--- src/rtl/periph_bus_ic_pkg.sv ---
// periph_bus_ic_pkg
//   Shared types and constants for the peripheral interconnect and its
//   address decoder.
//   - ic_state_t  : transaction FSM states
//   - ERR_DATA    : read data returned on unmapped / timed-out accesses
//   - SLOT_ADDR_W : width of the slot-select field (addr[31:24])
//   - OFFSET_W    : width of the in-slot offset (addr[23:0])
//   - MAX_SLOTS   : upper bound on the number of peripheral slots
//   - idx_width() : width of a slot index for a given slot count
package periph_bus_ic_pkg;

   typedef enum logic [1:0] {
      ST_IDLE = 2'd0,
      ST_REQ  = 2'd1,
      ST_WAIT = 2'd2,
      ST_RESP = 2'd3
   } ic_state_t;

   localparam logic [31:0] ERR_DATA    = 32'hDEAD_BEEF;
   localparam int          SLOT_ADDR_W = 8;
   localparam int          OFFSET_W    = 24;
   localparam int          MAX_SLOTS   = 16;

   // A single slot still needs a 1-bit index to keep vectors legal.
   function automatic int idx_width(input int n);
      return (n > 1) ? $clog2(n) : 1;
   endfunction

endpackage

--- src/rtl/periph_bus_ic_dec.sv ---
// periph_bus_ic_dec
//   Combinational base-table decoder. Compares an 8-bit address field with
//   every entry of a packed base table and reports whether any entry
//   matched plus the index of the lowest matching entry. Kept free of any
//   bus semantics so it can also route interrupt sources.
// Ports:
//   slot_base [N_SLOTS*8] : packed base table, entry k at [8k+7:8k]
//   addr_hi   [8]         : address field to match
//   hit                   : at least one entry matched
//   idx       [IDX_W]     : lowest matching index (0 when no hit)
module periph_bus_ic_dec
   import periph_bus_ic_pkg::*;
#(
   parameter int N_SLOTS = 8,
   parameter int IDX_W   = idx_width(N_SLOTS)
) (
   input  logic [N_SLOTS*SLOT_ADDR_W-1:0] slot_base,
   input  logic [SLOT_ADDR_W-1:0]         addr_hi,
   output logic                           hit,
   output logic [IDX_W-1:0]               idx
);

   // Scan from the top down so the lowest matching index is written last
   // and therefore wins.
   always_comb begin
      hit = 1'b0;
      idx = '0;
      for (int k = N_SLOTS - 1; k >= 0; k--) begin
         if (addr_hi == slot_base[k*SLOT_ADDR_W +: SLOT_ADDR_W]) begin
            hit = 1'b1;
            idx = IDX_W'(k);
         end
      end
   end

endmodule

--- src/rtl/periph_bus_ic.sv ---
// periph_bus_ic
//   Single-master peripheral interconnect. Decodes addr[31:24] against a
//   per-slot base table, issues a registered one-cycle request to the
//   selected slot, waits for that slot's ready, registers its read data and
//   returns a one-cycle ready to the master. Unmapped addresses (and, when
//   the watchdog is built in, hung slots) complete with m_err_o and
//   ERR_DATA.
// Configuration:
//   PERIPH_BUS_IC_TIMEOUT_EN : when defined, a watchdog ends WAIT after
//   TIMEOUT_CYCLES cycles with an error; otherwise WAIT holds until the
//   selected slot responds.
// Ports:
//   clk_i, resetn_i          : clock, asynchronous active-low reset
//   m_req_i/m_we_i/m_be_i    : master request, write enable, byte enables
//   m_addr_i/m_wd_i          : master byte address, write data
//   m_rd_o/m_ready_o/m_err_o : read data, completion pulse, error qualifier
//   s_req_o [N_SLOTS]        : one-hot slot request pulse
//   s_we_o/s_be_o/s_addr_o/s_wd_o : registered request fields (shared)
//   s_rd_i [N_SLOTS*32]      : packed slot read data, slot k at [32k+31:32k]
//   s_ready_i [N_SLOTS]      : per-slot completion
module periph_bus_ic
   import periph_bus_ic_pkg::*;
#(
   parameter int                               N_SLOTS        = 8,
   parameter logic [N_SLOTS*SLOT_ADDR_W-1:0]   SLOT_BASE      = 64'h0706_0504_0302_0100,
   parameter int                               TIMEOUT_CYCLES = 255
) (
   input  logic                  clk_i,
   input  logic                  resetn_i,
   input  logic                  m_req_i,
   input  logic                  m_we_i,
   input  logic [3:0]            m_be_i,
   input  logic [31:0]           m_addr_i,
   input  logic [31:0]           m_wd_i,
   output logic [31:0]           m_rd_o,
   output logic                  m_ready_o,
   output logic                  m_err_o,
   output logic [N_SLOTS-1:0]    s_req_o,
   output logic                  s_we_o,
   output logic [3:0]            s_be_o,
   output logic [31:0]           s_addr_o,
   output logic [31:0]           s_wd_o,
   input  logic [N_SLOTS*32-1:0] s_rd_i,
   input  logic [N_SLOTS-1:0]    s_ready_i
);

   localparam int IDX_W = idx_width(N_SLOTS);

   if (N_SLOTS < 1 || N_SLOTS > MAX_SLOTS) begin : g_bad_slots
      $error("periph_bus_ic: N_SLOTS out of range");
   end
   if (TIMEOUT_CYCLES < 1 || TIMEOUT_CYCLES > 65535) begin : g_bad_timeout
      $error("periph_bus_ic: TIMEOUT_CYCLES out of range");
   end

   ic_state_t          state_q, state_d;
   logic [IDX_W-1:0]   sel_q;
   logic               err_q;
   logic [31:0]        rd_q;
   logic               we_q;
   logic [3:0]         be_q;
   logic [31:0]        addr_q;
   logic [31:0]        wd_q;

   logic               dec_hit;
   logic [IDX_W-1:0]   dec_idx;
   logic               slot_rdy;
   logic [31:0]        slot_rd;
   logic [N_SLOTS-1:0] sel_onehot;

   logic               accept;    // mapped request taken in IDLE
   logic               load_ok;   // selected slot answered
   logic               load_err;  // unmapped or watchdog expiry

   periph_bus_ic_dec #(
      .N_SLOTS (N_SLOTS),
      .IDX_W   (IDX_W)
   ) u_dec (
      .slot_base (SLOT_BASE),
      .addr_hi   (m_addr_i[31:OFFSET_W]),
      .hit       (dec_hit),
      .idx       (dec_idx)
   );

   // Only the latched slot's ready/data are ever looked at.
   assign slot_rdy = s_ready_i[sel_q];
   assign slot_rd  = s_rd_i[32*sel_q +: 32];

   always_comb begin
      sel_onehot        = '0;
      sel_onehot[sel_q] = 1'b1;
   end

`ifdef PERIPH_BUS_IC_TIMEOUT_EN
   localparam int CNT_W = $clog2(TIMEOUT_CYCLES + 1);
   logic [CNT_W-1:0] cnt_q;
   logic             wd_expired;

   // cnt_q equals the number of WAIT cycles already completed, so the
   // TIMEOUT_CYCLES-th WAIT cycle is the last one.
   assign wd_expired = (cnt_q == CNT_W'(TIMEOUT_CYCLES - 1));

   always_ff @(posedge clk_i or negedge resetn_i) begin
      if (!resetn_i) begin
         cnt_q <= '0;
      end else if (accept) begin
         cnt_q <= '0;
      end else if (state_q == ST_WAIT && state_d == ST_WAIT) begin
         cnt_q <= cnt_q + CNT_W'(1);
      end
   end
`else
   logic wd_expired;
   assign wd_expired = 1'b0;
`endif

   // State register
   always_ff @(posedge clk_i or negedge resetn_i) begin
      if (!resetn_i) begin
         state_q <= ST_IDLE;
      end else begin
         state_q <= state_d;
      end
   end

   // Next state and datapath load strobes
   always_comb begin
      state_d  = state_q;
      accept   = 1'b0;
      load_ok  = 1'b0;
      load_err = 1'b0;
      case (state_q)
         ST_IDLE: begin
            if (m_req_i) begin
               if (dec_hit) begin
                  accept  = 1'b1;
                  state_d = ST_REQ;
               end else begin
                  load_err = 1'b1;
                  state_d  = ST_RESP;
               end
            end
         end
         ST_REQ: begin
            if (slot_rdy) begin
               load_ok = 1'b1;
               state_d = ST_RESP;
            end else begin
               state_d = ST_WAIT;
            end
         end
         ST_WAIT: begin
            // A response arriving on the final watchdog cycle still wins.
            if (slot_rdy) begin
               load_ok = 1'b1;
               state_d = ST_RESP;
            end else if (wd_expired) begin
               load_err = 1'b1;
               state_d  = ST_RESP;
            end
         end
         ST_RESP: begin
            state_d = ST_IDLE;
         end
         default: begin
            state_d = ST_IDLE;
         end
      endcase
   end

   // Request and response registers
   always_ff @(posedge clk_i or negedge resetn_i) begin
      if (!resetn_i) begin
         sel_q  <= '0;
         err_q  <= 1'b0;
         rd_q   <= '0;
         we_q   <= 1'b0;
         be_q   <= '0;
         addr_q <= '0;
         wd_q   <= '0;
      end else begin
         if (accept) begin
            sel_q  <= dec_idx;
            err_q  <= 1'b0;
            we_q   <= m_we_i;
            be_q   <= m_be_i;
            addr_q <= {{SLOT_ADDR_W{1'b0}}, m_addr_i[OFFSET_W-1:0]};
            wd_q   <= m_wd_i;
         end
         if (load_ok) begin
            rd_q  <= slot_rd;
            err_q <= 1'b0;
         end else if (load_err) begin
            rd_q  <= ERR_DATA;
            err_q <= 1'b1;
         end
      end
   end

   // Outputs: registers or state decodes only
   assign s_req_o   = (state_q == ST_REQ) ? sel_onehot : '0;
   assign s_we_o    = we_q;
   assign s_be_o    = be_q;
   assign s_addr_o  = addr_q;
   assign s_wd_o    = wd_q;
   assign m_ready_o = (state_q == ST_RESP);
   assign m_err_o   = (state_q == ST_RESP) & err_q;
   assign m_rd_o    = rd_q;

endmodule
--- config.mk ---
export PLATFORM = asap7
export DESIGN_NAME = periph_bus_ic
export DESIGN_NICKNAME = d
export VERILOG_FILES = /design/src/rtl/periph_bus_ic_pkg.sv /design/src/rtl/periph_bus_ic_dec.sv /design/src/rtl/periph_bus_ic.sv
export SDC_FILE = /design/constraint.sdc
export NUM_CORES = 1
export LEC_CHECK = 0
export BUFFER_PORTS_ARGS = -buffer_cell BUFx4_ASAP7_75t_R
export CORE_ASPECT_RATIO = 0.7
export CORE_UTILIZATION = 52
export CORNER = BC
export DETAILED_ROUTE_END_ITERATION = 16
export HOLD_SLACK_MARGIN = 15.0
export PLACE_DENSITY = 0.88
export SLEW_MARGIN = 20
export SYNTH_ARGS = -nofsm -noshare
export SYNTH_HDL_FRONTEND = slang
export SYNTH_SLANG_ARGS = --single-unit
--- constraint.sdc ---
# times in ps, capacitances in fF
create_clock -name clk_i -period 444 [get_ports clk_i]
set_input_delay 44.4 -clock clk_i [delete_from_list [all_inputs] [get_ports clk_i]]
set_output_delay 44.4 -clock clk_i [all_outputs]
set_load 5 [all_outputs]
; ---- Word-level counts from Yosys, hierarchy flattened
; Index checks and enable logic that the tools add are counted.
[word_totals]
regBits = 99
output_inout_bits = 111
input_bits = 336
elab_cells = 70
[classes]
magnitude_cmp = 2
muxes = 39
n_eq_ne = 12
reduce_logical = 7
shift = 1
bitwise_logic = 1
[ops]
columns = op, count
row1 = variable part select 256 x 9 -> 32 bit, 1
row2 = two-way mux 32 bit, 2
row3 = "== test 8 x 3 -> 1 bit, second input constant", 4
row4 = two-way mux 3 bit, 8
row5 = two-way mux 1 bit, 22
row6 = "== test 8 x 2 -> 1 bit, second input constant", 2
row7 = "== test 8 x 1 -> 1 bit, second input constant", 1
row8 = zero test 8 bit, 1
row9 = two-way mux 8 bit, 1
row10 = case mux 2 bit (4 select lines), 1
row11 = two-way mux 2 bit, 3
row12 = "== test 2 bit, second input constant", 2
row13 = "less-than comparator 3 x 4 -> 1 bit, second input constant", 1
row14 = "!= test 2 bit, second input constant", 2
row15 = binary-select mux 1 bit (select 3 bit), 1
row16 = demux 1 bit (select 3 bit), 1
row17 = ">= comparator 3 x 1 -> 1 bit, second input constant", 1
row18 = nonzero test 3 bit, 1
row19 = "== test 2 x 1 -> 1 bit, second input constant", 1
row20 = zero test 2 bit, 1
row21 = AND reduction 2 bit, 1
row22 = nonzero test 2 bit, 1
row23 = OR reduction 2 bit, 1
row24 = AND 1 bit, 1
row25 = logical AND 1 bit, 1

; ---- Longest topological paths before layout
; Gate-level depths: netlist (run 1).
[logic_depth]
word_depth = 15
depth_mapped = 8

; ---- Hierarchy
; Synthesis (run 1) repeated with hierarchy kept, for this count alone.
[unflattened]
cells_unflattened = 1000
area_unflattened_um2 = 128.246
[modules_own_cells]
columns = mod, n_inst, area_per_inst_um2, cells_each
row1 = periph_bus_ic, 1, 113.491, 894
row2 = periph_bus_ic_dec, 1, 14.755, 106

; ---- Least setup slack after synthesis (run 1)
; Ideal clock, no wire load.
[synth_timing]
path_type = reg2out
from = reg sel_q[0]
to = out s_req_o[2]
t_arrival_ps = 189.2
setup_slack_ps = 210.4
path_stages_with_launch = 7
n_path_buf = 4
cell_sequence = DFFASRHQNx1 -> BUFx4f -> BUFx2 -> BUFx2 -> BUFx2 -> AND3x1 -> AND3x1
[synth_via]
elab_chain_cells = 5
elab_cells_between_ends = 6
classes_between = order compare (2) / mux (3) / reduce/logical (1)
[synth_rtl]
columns = element, line_no
row1 = from (decl), periph_bus_ic.sv:57  ; logic [IDX_W-1:0] sel_q;
row2 = from (signal assigned), periph_bus_ic.sv:183  ; sel_q <= dec_idx;
row3 = less-than comparator 3 x 4 -> 1 bit (not written as such) / >= comparator 3 x 1 -> 1 bit (equally long branches), periph_bus_ic.sv:91  ; sel_onehot[sel_q] = 1'b1;
row4 = logical AND 1 bit (not written as such), periph_bus_ic.sv:91
row5 = two-way mux 1 bit (not written as such), periph_bus_ic.sv:91
row6 = demux 1 bit (select 3 bit) (*), periph_bus_ic.sv:91
row7 = two-way mux 8 bit (*), periph_bus_ic.sv:201  ; assign s_req_o = (state_q == ST_REQ) ? sel_onehot : '0;
row8 = to (decl), periph_bus_ic.sv:38  ; output logic [N_SLOTS-1:0] s_req_o,
; Mark *: on every way between the ends. The rest lies on a longest branch, timed or not.

; ---- Worst setup path in the final report (run 1)
[layout_timing]
from = reg sel_q[2]
to = out s_req_o[4]
; The elaborated chain is that of the path after synthesis.

==> results.md, run 1 <==
| Result | Reported | Unit |
| --- | --- | --- |
| Status | finished clean | - |
| Data required time of the worst path | 400 | ps |
| Largest cells by area after synthesis | DFFASRHQNx1_ASAP7_75t_R 33%, AO21x1_ASAP7_75t_R 15%, AND2x2_ASAP7_75t_R 9.3% | - |
| Final worst hold slack | 14.8 | ps |
| Number of nets at the end of the flow | 1765 | - |
| Core region area | 215 | um2 |
| Post-route cell area | 166 | um2 |
| Highest-count cells in the layout ignoring fill and taps | 447 x BUFx4_ASAP7_75t_R, 197 x AO21x1_ASAP7_75t_R, 120 x AND2x2_ASAP7_75t_R, 107 x INVx1_ASAP7_75t_R | - |
| Worst VDD drop | 7020 | uV |
| Kind of path behind the tightest hold check | primary input to asynchronous set/reset pin | - |
| Antenna-violating nets left | 0 | - |
| Leftover overflow at the end of global routing | 0 | - |
| Worst Max-Slew Pin Slew | 254 | ps |
| Crit path max fanout | 35 | - |
| Wire length on M2 | 1.17 | mm |
| Buffers from clock root to sink, at most | 2 | - |
| Height of the die | 14.4 | um |
| Fin Clk Skew | 3.81 | ps |
| Via count | 10.8k | - |
| Final setup margin | 65.2 | ps |
| Number of buffers added by the clock tree synthesis step | 9 | - |
| Final hold violation count | 0 | - |
| Power density over the cells | 18000 | nW/um2 |
| Die span in x | 19.7 | um |
| Crit end category | primary output | - |
| Non-filler instance count after layout | 1524 | - |
| Syn_area_per_cell | 0.128 | um2 |
| Wire length on M4 | 652 | um |
| Quantity of I/O buffers inserted on ports | 438 | - |
| Slew Limit Headroom | 20.7 | % |
| Pre-CTS setup slack | 118 | ps |
| Pins over their slew limit | 0 | - |
| Post-synth top area share | 32.9 | % |
| Worst EP arrival | 334 | ps |
| Number of design-rule violations left by the first detailed-router iteration | 362 | - |
| Commonest non-fill, non-tap cell in the layout | BUFx4_ASAP7_75t_R | - |
| Weighted congestion reported at the end of routability-driven placement | 0.639 | - |
| Max_cap viols | 0 | - |
| Register area share after synthesis | 32.9 | % |
| Netlist Area Pre-Place | 114 | um2 |
| Initial core utilization | 53.1 | % |
| Timing startpoint of the critical path | sel_q[2] | - |
| Half-perimeter wire length after detailed placement | 3.00 | mm |
| Synth Warn # | 1 | - |
| Post-DR wirelength/cell | 2.50 | um |
| Startpoint Class | flip-flop | - |
| Number of post-CTS setup repair buffers | 0 | - |
| Clk sinks | 99 | - |
| First-pass detailed-route iteration total | 4 | - |
| Gate Count Post-Synth | 891 | - |
| Pin count of the biggest net entering global routing | 128 | - |
| Clk root buf | BUFx4_ASAP7_75t_R | - |
| Worst R2R Start | sel_q[2] | - |
| Gr usage total | 16.0 | % |
| Level count of the clock H-tree | 3 | - |
| Crit path kind | flip-flop to primary output | - |
| M3 routed WL | 1.58 | mm |
| Number of distinct library cells after synthesis | 29 | - |
| Setup Viol. Count Final | 0 | - |
| Clock-pin slew on the worst setup and hold paths | 25 | ps |
| Post-DP Area | 159 | um2 |
| Post-detailed-routing wire length | 3.82 | mm |
| Minimum clock period | 379 | ps |
| Full die area | 283 | um2 |
| Post-route setup TNS | 0 | ps |
| Finished Core Util | 77.6 | % |
| Clock network latency to the later pin of the worst-skew pair | 51 | ps |
| Synthesis-to-layout area growth | 46.1 | % |
| Proportion of layout cells with a drive suffix above 1 | 54.9 | % |
| TritonCTS clock tree | done | - |
| Vias in the first global route | 10.3k | - |
| Number of top-level design ports | 447 | - |
| Achievable clock frequency | 2.64 | GHz |
| Worst Reg-to-Reg Cells | 6 | - |
| PostCTS Resize Cnt | 0 | - |
| Number of remaining DRC errors | 0 | - |
| Global-route wire length before repair | 5.63 | mm |
| Share of the clock period used by the worst path after layout | 85.3 | % |
| Leakage | 99.0 | nW |
| Number of antenna diodes | 0 | - |
| Synth area leader | DFFASRHQNx1_ASAP7_75t_R | - |
| Total number of placement rows | 45 | - |
| Total power consumption of the routed design | 3.00 | mW |
| RSZ-0062 raised after global routing | false | - |
| Total of flip-flops plus latches after synthesis | 99 | - |
| Via density per instance | 7.07 | - |
| DP Cell Count | 1443 | - |
## critical path, cell delays in order (launching register included)
cell and delay [ps]:
DFFASRHQNx1_ASAP7_75t_R 97, INVx3_ASAP7_75t_R 62, AND2x2_ASAP7_75t_R 66, AND2x2_ASAP7_75t_R 30, BUFx4_ASAP7_75t_R 22
## where the power goes
part	total, mW	internal, mW	switching, mW	leakage [nW]
sequential	0.689	0.572	0.117	12.4
combinational	2.11	1.06	1.06	85.3
clock	0.200	0.0647	0.135	1.35
## synthesized netlist by cell type
cell type,count
BUFx3_ASAP7_75t_R,14
AND3x1_ASAP7_75t_R,5
AO22x1_ASAP7_75t_R,1
OA211x2_ASAP7_75t_R,32
BUFx4f_ASAP7_75t_R,6
BUFx2_ASAP7_75t_R,65
OA21x2_ASAP7_75t_R,32
TIEHIx1_ASAP7_75t_R,1
AOI22x1_ASAP7_75t_R,8
TIELOx1_ASAP7_75t_R,1
BUFx6f_ASAP7_75t_R,6
AO221x1_ASAP7_75t_R,24
INVx3_ASAP7_75t_R,1
NOR2x1_ASAP7_75t_R,69
AO211x2_ASAP7_75t_R,24
NAND2x1_ASAP7_75t_R,11
OA22x2_ASAP7_75t_R,2
OR3x1_ASAP7_75t_R,2
OR2x2_ASAP7_75t_R,11
AO21x1_ASAP7_75t_R,197
OR5x1_ASAP7_75t_R,1
NAND3x2_ASAP7_75t_R,1
XOR2x2_ASAP7_75t_R,1
INVx2_ASAP7_75t_R,1
OAI21x1_ASAP7_75t_R,16
AND2x2_ASAP7_75t_R,121
INVx1_ASAP7_75t_R,107
DFFASRHQNx1_ASAP7_75t_R,99
AO31x2_ASAP7_75t_R,32
## cell type report
cell class | count | area (um2)
clock buffers | 9 | 0.919
clock inverters | 7 | 1.36
fillers | 1024 | 48.1
inverters | 109 | 4.83
multi-input cells | 590 | 64.0
flip-flops and latches | 99 | 37.5
well taps | 90 | 2.62
tie cells | 107 | 4.68
repair buffers | 513 | 50.5
## cell families after synthesis
group	Yosys count	share of synthesized area, %
AOI/OAI and AO/OA	368	38.8
and+or+nand+nor	221	17.2
buffers and inverters	200	10.8
DFF	99	32.9
other	2	0.0768
xor gates and xnor gates	1	0.141
## final timing paths
kind                                end  slack, ps
max                          s_req_o[4]         65
min                           s_wd_o[6]         15
max reg2reg                  m_rd_o[18]        105
min reg2reg                s_addr_o[19]         54
max in group asynchronous    s_wd_o[23]        349
min in group clk_i            s_wd_o[6]         20
## routing by layer
layer | share of wire, % | vias up | track usage, %
M7 | 0 | - | 0
M6 | 0 | 0 | 0
M4 | 17 | 324 | 9.99
M2 | 31 | 5430 | 32.8
M3 | 41 | 1057 | 27.6
M1 | - | 3968 | -
M5 | 11 | 2 | 9.45
## repair_timing
action,4_1_cts,5_1_grt
setup endpoints to repair,0,0
endpoints found under the hold margin,64,1
hold buffers,64,1
## sequential cells by signal (all words and copies together) (netlist names)
register  count
s_we_o        1
m_rd_o       32
state_q       2
err_q         1
s_addr_o     24
sel_q         3
s_wd_o       32
s_be_o        4
No activity file was read; power rests on OpenSTA's default activity.
==> inputs of run 2 (changes only) <==
--- a/config.mk
+++ b/config.mk
@@ -5,13 +5,14 @@
 export SDC_FILE = /design/constraint.sdc
 export NUM_CORES = 1
 export LEC_CHECK = 0
+export ABC_AREA = 1
 export BUFFER_PORTS_ARGS = -buffer_cell BUFx4_ASAP7_75t_R
 export CORE_ASPECT_RATIO = 0.7
-export CORE_UTILIZATION = 52
+export CORE_UTILIZATION = 53
 export CORNER = BC
 export DETAILED_ROUTE_END_ITERATION = 16
 export HOLD_SLACK_MARGIN = 15.0
-export PLACE_DENSITY = 0.88
+export PLACE_DENSITY = 0.89
 export SLEW_MARGIN = 20
 export SYNTH_ARGS = -nofsm -noshare
 export SYNTH_HDL_FRONTEND = slang
==> run 2 against run 1 <==
Effect of this change: worst setup slack improved by 73 ps; power decreased by 33%; global-route usage decreased by 1.3 points; design area increased by 5.3%; critical path type is now flip-flop to flip-flop; largest cell class unchanged; largest power group unchanged.
==> results.md, run 2 <==
| Result | Reported | Unit | Change |
| --- | --- | --- | --- |
| Slew Limit Headroom | 21.0 | % | +0.23 points |
| Synth Warn # | 1 | - | unchanged |
| Fraction of registers with async set/reset | 100 | % | unchanged |
| Leftover overflow at the end of global routing | 0 | - | unchanged |
| Final worst hold slack | 14.0 | ps | -0.823 ps |
| Number of distinct library cells after synthesis | 20 | - | -31% |
| Post-DR wirelength/cell | 2.13 | um | -15% |
| Pin count of the biggest net entering global routing | 106 | - | -17% |
| Post-synth top area share | 31.3 | % | -1.6 points |
| Worst EP arrival | 344 | ps | +9 ps |
| Proportion of layout cells with a drive suffix above 1 | 38.2 | % | -17 points |
| Data required time of the worst path | 482 | ps | +82 ps |
| Power density over the cells | 11400 | nW/um2 | -37% |
| Synthesis-to-layout area growth | 46.1 | % | about the same |
| Post-route setup TNS | 0 | ps | unchanged |
| Antenna-violating nets left | 0 | - | unchanged |
| Register area share after synthesis | 31.3 | % | -1.6 points |
| Gate Count Post-Synth | 1012 | - | +14% |
| Half-perimeter wire length after detailed placement | 2.84 | mm | -5.2% |
| Status | finished clean | - |  |
| Gr usage total | 14.6 | % | -1.3 points |
| Number of buffers added by the clock tree synthesis step | 9 | - | unchanged |
| Number of remaining DRC errors | 0 | - | unchanged |
| Synth area leader | DFFASRHQNx1_ASAP7_75t_R | - |  |
| Commonest non-fill, non-tap cell in the layout | BUFx4_ASAP7_75t_R | - |  |
| Capture point of the critical path | m_rd_o[25] | - |  |
| Worst VDD drop | 5000 | uV | -29% |
| Ranking of synthesized cells by instance count | 238 x INVx1_ASAP7_75t_R, 234 x NOR2x1_ASAP7_75t_R, 128 x AOI211x1_ASAP7_75t_R, 117 x NAND2x1_ASAP7_75t_R, 99 x DFFASRHQNx1_ASAP7_75t_R | - |  |
| Worst R2R Start | sel_q[0] | - |  |
| Post-detailed-routing wire length | 3.56 | mm | -6.9% |
| Number of nets at the end of the flow | 1908 | - | +8.1% |
| Crit end category | flip-flop | - |  |
| Count leader, synth | INVx1_ASAP7_75t_R | - |  |
| Pins over their slew limit | 0 | - | unchanged |
| Minimum clock period | 306 | ps | -73.1 ps |
| Crit path max fanout | 88 | - | +150% |
| Total of flip-flops plus latches after synthesis | 99 | - | unchanged |
| Register-to-register path setup slack | 138 | ps | +33 ps |
| Weighted congestion reported at the end of routability-driven placement | 0.608 | - | -4.9% |
| Clock network latency to the later pin of the worst-skew pair | 51 | ps | about the same |
| First-pass detailed-route iteration total | 4 | - | unchanged |
| TritonCTS clock tree | done | - |  |
| Worst Max-Slew Pin Slew | 253 | ps | -0.739 ps |
| Clock-pin slew on the worst setup and hold paths | 25 | ps | about the same |
| Crit path kind | flip-flop to flip-flop | - |  |
| Quantity of I/O buffers inserted on ports | 438 | - | unchanged |
| Vias in the first global route | 10.3k | - | +0.31% |
| Number of top-level design ports | 447 | - | unchanged |
| Clk sinks | 99 | - | unchanged |
| Number of filler cells placed in the layout | 1067 | - | +4.2% |
| Height of the die | 14.6 | um | +1.4% |
| Largest cells by area after synthesis | DFFASRHQNx1_ASAP7_75t_R 31%, AOI211x1_ASAP7_75t_R 19%, NOR2x1_ASAP7_75t_R 17% | - |  |
| Prevailing post-synth register cell | DFFASRHQNx1_ASAP7_75t_R | - |  |
| Fin Clk Skew | 4.71 | ps | +0.898 ps |
| Share of the clock period used by the worst path after layout | 68.9 | % | -16 points |
| Via count | 10.7k | - | -0.92% |
| Die span in x | 20.0 | um | +1.5% |
| Clk root buf | BUFx4_ASAP7_75t_R | - |  |
| Reg2Reg Capture Point | m_rd_o[25] | - |  |
| Full die area | 291 | um2 | +2.9% |
| Netlist Area Pre-Place | 120 | um2 | +5.3% |
| Syn_area_per_cell | 0.119 | um2 | -7.3% |
| Startpoint Class | flip-flop | - |  |
| Worst Reg-to-Reg Cells | 8 | - | +2 |
| Via density per instance | 6.40 | - | -9.5% |
| Number of antenna diodes | 0 | - | unchanged |
| Max_cap viols | 0 | - | unchanged |
| Number of design-rule violations left by the first detailed-router iteration | 241 | - | -33% |
| Total number of placement rows | 46 | - | +2.2% |
| Area taken by multi-input logic gates | 66.5 | um2 | +3.8% |
| Pre-CTS setup slack | 152 | ps | +34.1 ps |
| Highest-count cells in the layout ignoring fill and taps | 447 x BUFx4_ASAP7_75t_R, 238 x INVx1_ASAP7_75t_R, 234 x NOR2x1_ASAP7_75t_R, 128 x AOI211x1_ASAP7_75t_R, 117 x NAND2x1_ASAP7_75t_R | - |  |
| Buffers from clock root to sink, at most | 2 | - | unchanged |
| Timing startpoint of the critical path | sel_q[0] | - |  |
| Final setup margin | 138 | ps | +73.1 ps |
| RSZ-0062 raised after global routing | false | - |  |
| Leakage | 102 | nW | +3.1% |
| Sequential cell area in the final layout | 37.5 | um2 | unchanged |
| Kind of path behind the tightest hold check | primary input to asynchronous set/reset pin | - |  |
| Initial core utilization | 53.9 | % | +0.76 points |
| Core region area | 223 | um2 | +3.8% |
| Setup Viol. Count Final | 0 | - | unchanged |
| Level count of the clock H-tree | 3 | - | unchanged |
| Final hold violation count | 0 | - | unchanged |
| Global-route wire length before repair | 5.36 | mm | -4.8% |
| Achievable clock frequency | 3.27 | GHz | +24% |
-- run 2: changes by cell type after synthesis, sizes merged, moves of 32 or more --
cell,delta
OA211,-32
INV,+132
AO31,-32
NOR2,+165
AND2,-119
NAND2,+108
AO21,-197
AOI211,+128
OA21,+32
-- run 2: how the worst min path moves through the flow --
stage | from | to | slack (ps) | cells past startpoint
detailed placement | m_rd_o[24] | m_rd_o[24] | 38 | 1
global placement | m_rd_o[4] | m_rd_o[4] | 38 | 1
global route | m_req_i | state_q[0] | 16 | 3
floorplan | resetn_i | err_q | 27 | 0
finish | resetn_i | s_addr_o[0] | 14 | 1
CTS | m_req_i | state_q[0] | 17 | 3
-- run 2: area by class of cell --
class                      instances  share of cell area (%)
clock buffer                      10                   0.657
clock inverter                     6                   0.882
inverter                         241                    6.05
multi-input combinational        600                    37.9
sequential                        99                    21.4
tap                               92                    1.53
tie                              107                    2.67
timing repair buffer             514                    28.9
-- run 2: worst max-delay path, stage by stage (launching register included) --
cell and delay, ps:
DFFASRHQNx1_ASAP7_75t_R 51, BUFx3_ASAP7_75t_R 29, BUFx6f_ASAP7_75t_R 28, NOR2x1_ASAP7_75t_R 33, AOI211x1_ASAP7_75t_R 19, NOR2x1_ASAP7_75t_R 17
NAND2x1_ASAP7_75t_R 11, NOR2x1_ASAP7_75t_R 11, AOI21x1_ASAP7_75t_R 12
-- run 2: power breakdown --
group          total (mW)  switching (mW)  internal (mW)
registers           0.565          0.0870          0.477
clock network       0.214           0.135         0.0789
logic                1.22           0.713          0.510
total                2.00           0.935           1.07
-- run 2: repair_timing --
item / CTS / global route
setup buffers: 0 / 0
hold endpoints to repair: 64 / 0
resized for setup: 0 / 0
hold buffers: 64 / 0
-- run 2: routing by layer --
metal | track usage [%] | routed length, um | up-vias
M3 | 27.1 | 1540 | 944
M4 | 8.94 | 588 | 303
M2 | 29.6 | 1110 | 5324
M5 | 6.76 | 315 | 0
M6 | 0 | 0 | 0
M1 | - | - | 4111
M7 | 0 | 0 | -
-- run 2: through the flow --
stage                     cell area, um2  std cells  total power, mW  util (%)
after floorplan                      125       1117             1.40         -
after global placement               168       1589             1.76      75.4
after detailed placement             168       1589             1.77      75.4
after CTS                            175       1669             1.99      78.7
after global routing                 175       1669             2.06      78.7
final                                175       1669             2.00      78.7
-- run 2: cell families (layout without fill, tap and decap cells) --
family / after synthesis / after routing / synth area share (%)
compound gates: 229 / 229 / 27.7
buf+inv: 311 / 771 / 13.3
flops: 99 / 99 / 31.3
other cells: 2 / 107 / 0.0729
simple gates: 371 / 371 / 27.6
==> inputs of run 3 (changes only) <==
--- a/config.mk
+++ b/config.mk
@@ -8,11 +8,11 @@
 export ABC_AREA = 1
 export BUFFER_PORTS_ARGS = -buffer_cell BUFx4_ASAP7_75t_R
 export CORE_ASPECT_RATIO = 0.7
-export CORE_UTILIZATION = 53
+export CORE_UTILIZATION = 49
 export CORNER = BC
 export DETAILED_ROUTE_END_ITERATION = 16
 export HOLD_SLACK_MARGIN = 15.0
-export PLACE_DENSITY = 0.89
+export PLACE_DENSITY = 0.83
 export SLEW_MARGIN = 20
 export SYNTH_ARGS = -nofsm -noshare
 export SYNTH_HDL_FRONTEND = slang
==> constraint.sdc (replaced) <==
# times in ps, capacitances in fF
create_clock -name clk_i -period 295 [get_ports clk_i]
set_input_delay 29.5 -clock clk_i [delete_from_list [all_inputs] [get_ports clk_i]]
set_output_delay 29.5 -clock clk_i [all_outputs]
set_load 5 [all_outputs]
==> run 3 against run 2 <==
Effect of this change: flip-flop and latch count is the same; non-clock buffer count grew 73; die area increased by 7.2%; wire length grew 5.3%; power rose by 50%; clock-buffer cell count down 1; cell count is 4.6% higher; clock power grew 48%; critical path type is now flip-flop to primary output; critical path depth fell by 3; clock skew shrank 0.34 ps; largest cell class unchanged; sequential share of layout area down 0.71 points.
==> results.md, run 3 (synthesized netlist as in run 2, its figures left out) <==
| Result | Reported | Unit | Change |
| --- | --- | --- | --- |
| Status | finished clean | - |  |
| Post-route cell area | 181 | um2 | +3.4% |
| Gr usage total | 14.4 | % | -0.28 points |
| Cell-by-cell trace of the critical path | BUFx3, INVx3, BUFx3, AND3x1, BUFx4 | - |  |
| Crit path kind | flip-flop to primary output | - |  |
| Total number of placement rows | 48 | - | +4.3% |
| Final setup margin | 29.4 | ps | -109 ps |
| Vias in the first global route | 10.5k | - | +2.0% |
| TritonCTS clock tree | done | - |  |
| PostCTS Resize Cnt | 0 | - | unchanged |
| Core region area | 241 | um2 | +8.4% |
| Worst VDD drop | 6840 | uV | +37% |
| Number of antenna diodes | 0 | - | unchanged |
| Kind of path behind the tightest hold check | primary input to flip-flop | - |  |
| Via density per instance | 6.23 | - | -2.7% |
| Achievable clock frequency | 3.76 | GHz |  |
| Number of post-CTS setup repair buffers | 0 | - | unchanged |
| Minimum clock period | 266 | ps |  |
| Cell class contributing the biggest share of worst-path delay | buffers and inverters | - |  |
| Post-DR wirelength/cell | 2.14 | um | +0.65% |
| Critical-path cell with the highest stage delay | DFFASRHQNx1_ASAP7_75t_R | - |  |
| Clk root buf | BUFx4_ASAP7_75t_R | - |  |
| Slew Limit Headroom | 35.9 | % | +15 points |
| Height of the die | 15.1 | um | +3.5% |
| Worst EP arrival | 236 | ps | -108 ps |
| Buffers from clock root to sink, at most | 2 | - | unchanged |
| Synthesis-to-layout area growth | 51.1 | % |  |
| Level count of the clock H-tree | 3 | - | unchanged |
| Pin count of the biggest net entering global routing | 141 | - | +33% |
| Clock network latency to the later pin of the worst-skew pair | 51 | ps | about the same |
| Antenna-violating nets left | 0 | - | unchanged |
| Worst Max-Slew Pin Slew | 205 | ps | -47.7 ps |
| Number of nets at the end of the flow | 1981 | - | +3.8% |
| Share of the clock period used by the worst path after layout | 90.0 | % |  |
| Number of top-level design ports | 447 | - | unchanged |
| Die span in x | 20.7 | um | +3.6% |
| Number of buffers added to fix hold violations after cts | 131 | - | +100% |
| Full die area | 312 | um2 | +7.2% |
| Setup Viol. Count Final | 0 | - | unchanged |
| Clock-pin slew on the worst setup and hold paths | 30 | ps | +5 ps |
| Most frequent CP cell | BUFx3_ASAP7_75t_R | - |  |
| Finished Core Util | 75.1 | % | -3.6 points |
| Worst stage delay on the critical path | 54 | ps | +3 ps |
| Final hold violation count | 0 | - | unchanged |
| Clk sinks | 99 | - | unchanged |
| Via count | 10.9k | - | +1.8% |
| Fin Clk Skew | 4.37 | ps | -0.336 ps |
| Power density over the cells | 16600 | nW/um2 | +45% |
| Number of design-rule violations left by the first detailed-router iteration | 238 | - | -1.2% |
| Global-route wire length before repair | 5.58 | mm | +4.1% |
| Number of buffers added by the clock tree synthesis step | 9 | - | unchanged |
| Highest-count cells in the layout ignoring fill and taps | 447 x BUFx4_ASAP7_75t_R, 238 x INVx1_ASAP7_75t_R, 234 x NOR2x1_ASAP7_75t_R, 134 x BUFx2_ASAP7_75t_R, 128 x AOI211x1_ASAP7_75t_R | - |  |
| Crit path max fanout | 24 | - | -73% |
| Weighted congestion reported at the end of routability-driven placement | 0.589 | - | -3.0% |
| RSZ-0062 raised after global routing | false | - |  |
| Pins over their slew limit | 0 | - | unchanged |
| Max_cap viols | 0 | - | unchanged |
| Number of remaining DRC errors | 0 | - | unchanged |
| Startpoint Class | flip-flop | - |  |
| Data required time of the worst path | 266 | ps | -216 ps |
| Leakage | 107 | nW | +4.4% |
| Quantity of I/O buffers inserted on ports | 438 | - | unchanged |
| Post-route setup TNS | 0 | ps | unchanged |
| Initial core utilization | 49.7 | % | -4.2 points |
| Half-perimeter wire length after detailed placement | 2.93 | mm | +3.3% |
| Crit end category | primary output | - |  |
| Commonest non-fill, non-tap cell in the layout | BUFx4_ASAP7_75t_R | - |  |
| Proportion of layout cells with a drive suffix above 1 | 40.9 | % | +2.7 points |
| Post-detailed-routing wire length | 3.74 | mm | +5.3% |
| First-pass detailed-route iteration total | 3 | - | -1 |
| Buffer and inverter count on the worst path | 4 | - | +2 |
| Post-DP Area | 169 | um2 | +0.61% |
| Final worst hold slack | 16.7 | ps | +2.70 ps |
| Pre-CTS setup slack | 50.6 | ps | -102 ps |
| Leftover overflow at the end of global routing | 0 | - | unchanged |
[run 3: cell count changes in the layout (fill, tap and decap cells not counted), sizes merged]
cell / change
BUF: +72
INV: +1
[run 3: area by class of cell]
cell class,count,area [um2]
multi-input combinational,600,66.5
fill,1188,60.1
timing repair buffer,587,56.7
sequential,99,37.5
inverter,241,10.6
tie,107,4.68
tap,96,2.80
clock inverter,7,1.66
clock buffer,9,0.919
[run 3: worst register-to-register path: stages (launching register included)]
cell	delay (ps)
DFFASRHQNx1_ASAP7_75t_R	53
BUFx24_ASAP7_75t_R	30
NOR2x1_ASAP7_75t_R	91
AOI211x1_ASAP7_75t_R	17
NOR2x1_ASAP7_75t_R	20
NAND2x1_ASAP7_75t_R	15
NOR2x1_ASAP7_75t_R	12
AOI21x1_ASAP7_75t_R	11
[run 3: worst paths after layout]
| check | to | cells past startpoint | startpoint | slack [ps] |
|---|---|---|---|---|
| max in group asynchronous | m_rd_o[28] | 3 | resetn_i | 214 |
| min in group asynchronous | s_wd_o[17] | 3 | resetn_i | 21 |
| setup / recovery | s_req_o[7] | 5 | sel_q[0] | 29 |
| hold reg to reg | err_q | 1 | err_q | 39 |
| hold / removal | s_wd_o[17] | 4 | m_wd_i[17] | 17 |
| setup reg to reg | m_rd_o[21] | 7 | sel_q[0] | 34 |
[run 3: per-layer routing]
layer	routed length (um)	vias to the layer above	global-route usage, %
M7	0	-	0
M6	1	0	0
M5	348	2	7.42
M4	598	283	8.42
M3	1570	907	25.6
M2	1230	5429	29.9
M1	-	4257	-
[run 3: power by group]
group          switching (mW)  internal, mW  total (mW)
combinational            1.06         0.780        1.84
clock                   0.215         0.101       0.316
sequential              0.132         0.719       0.851
[run 3: per-stage QoR]
stage	total power [mW]	instances
6_report	3.01	1746
5_1_grt	3.10	1746
4_1_cts	3.00	1743
3_5_place_dp	2.66	1596
3_3_place_gp	2.64	1596
2_1_floorplan	2.11	1117
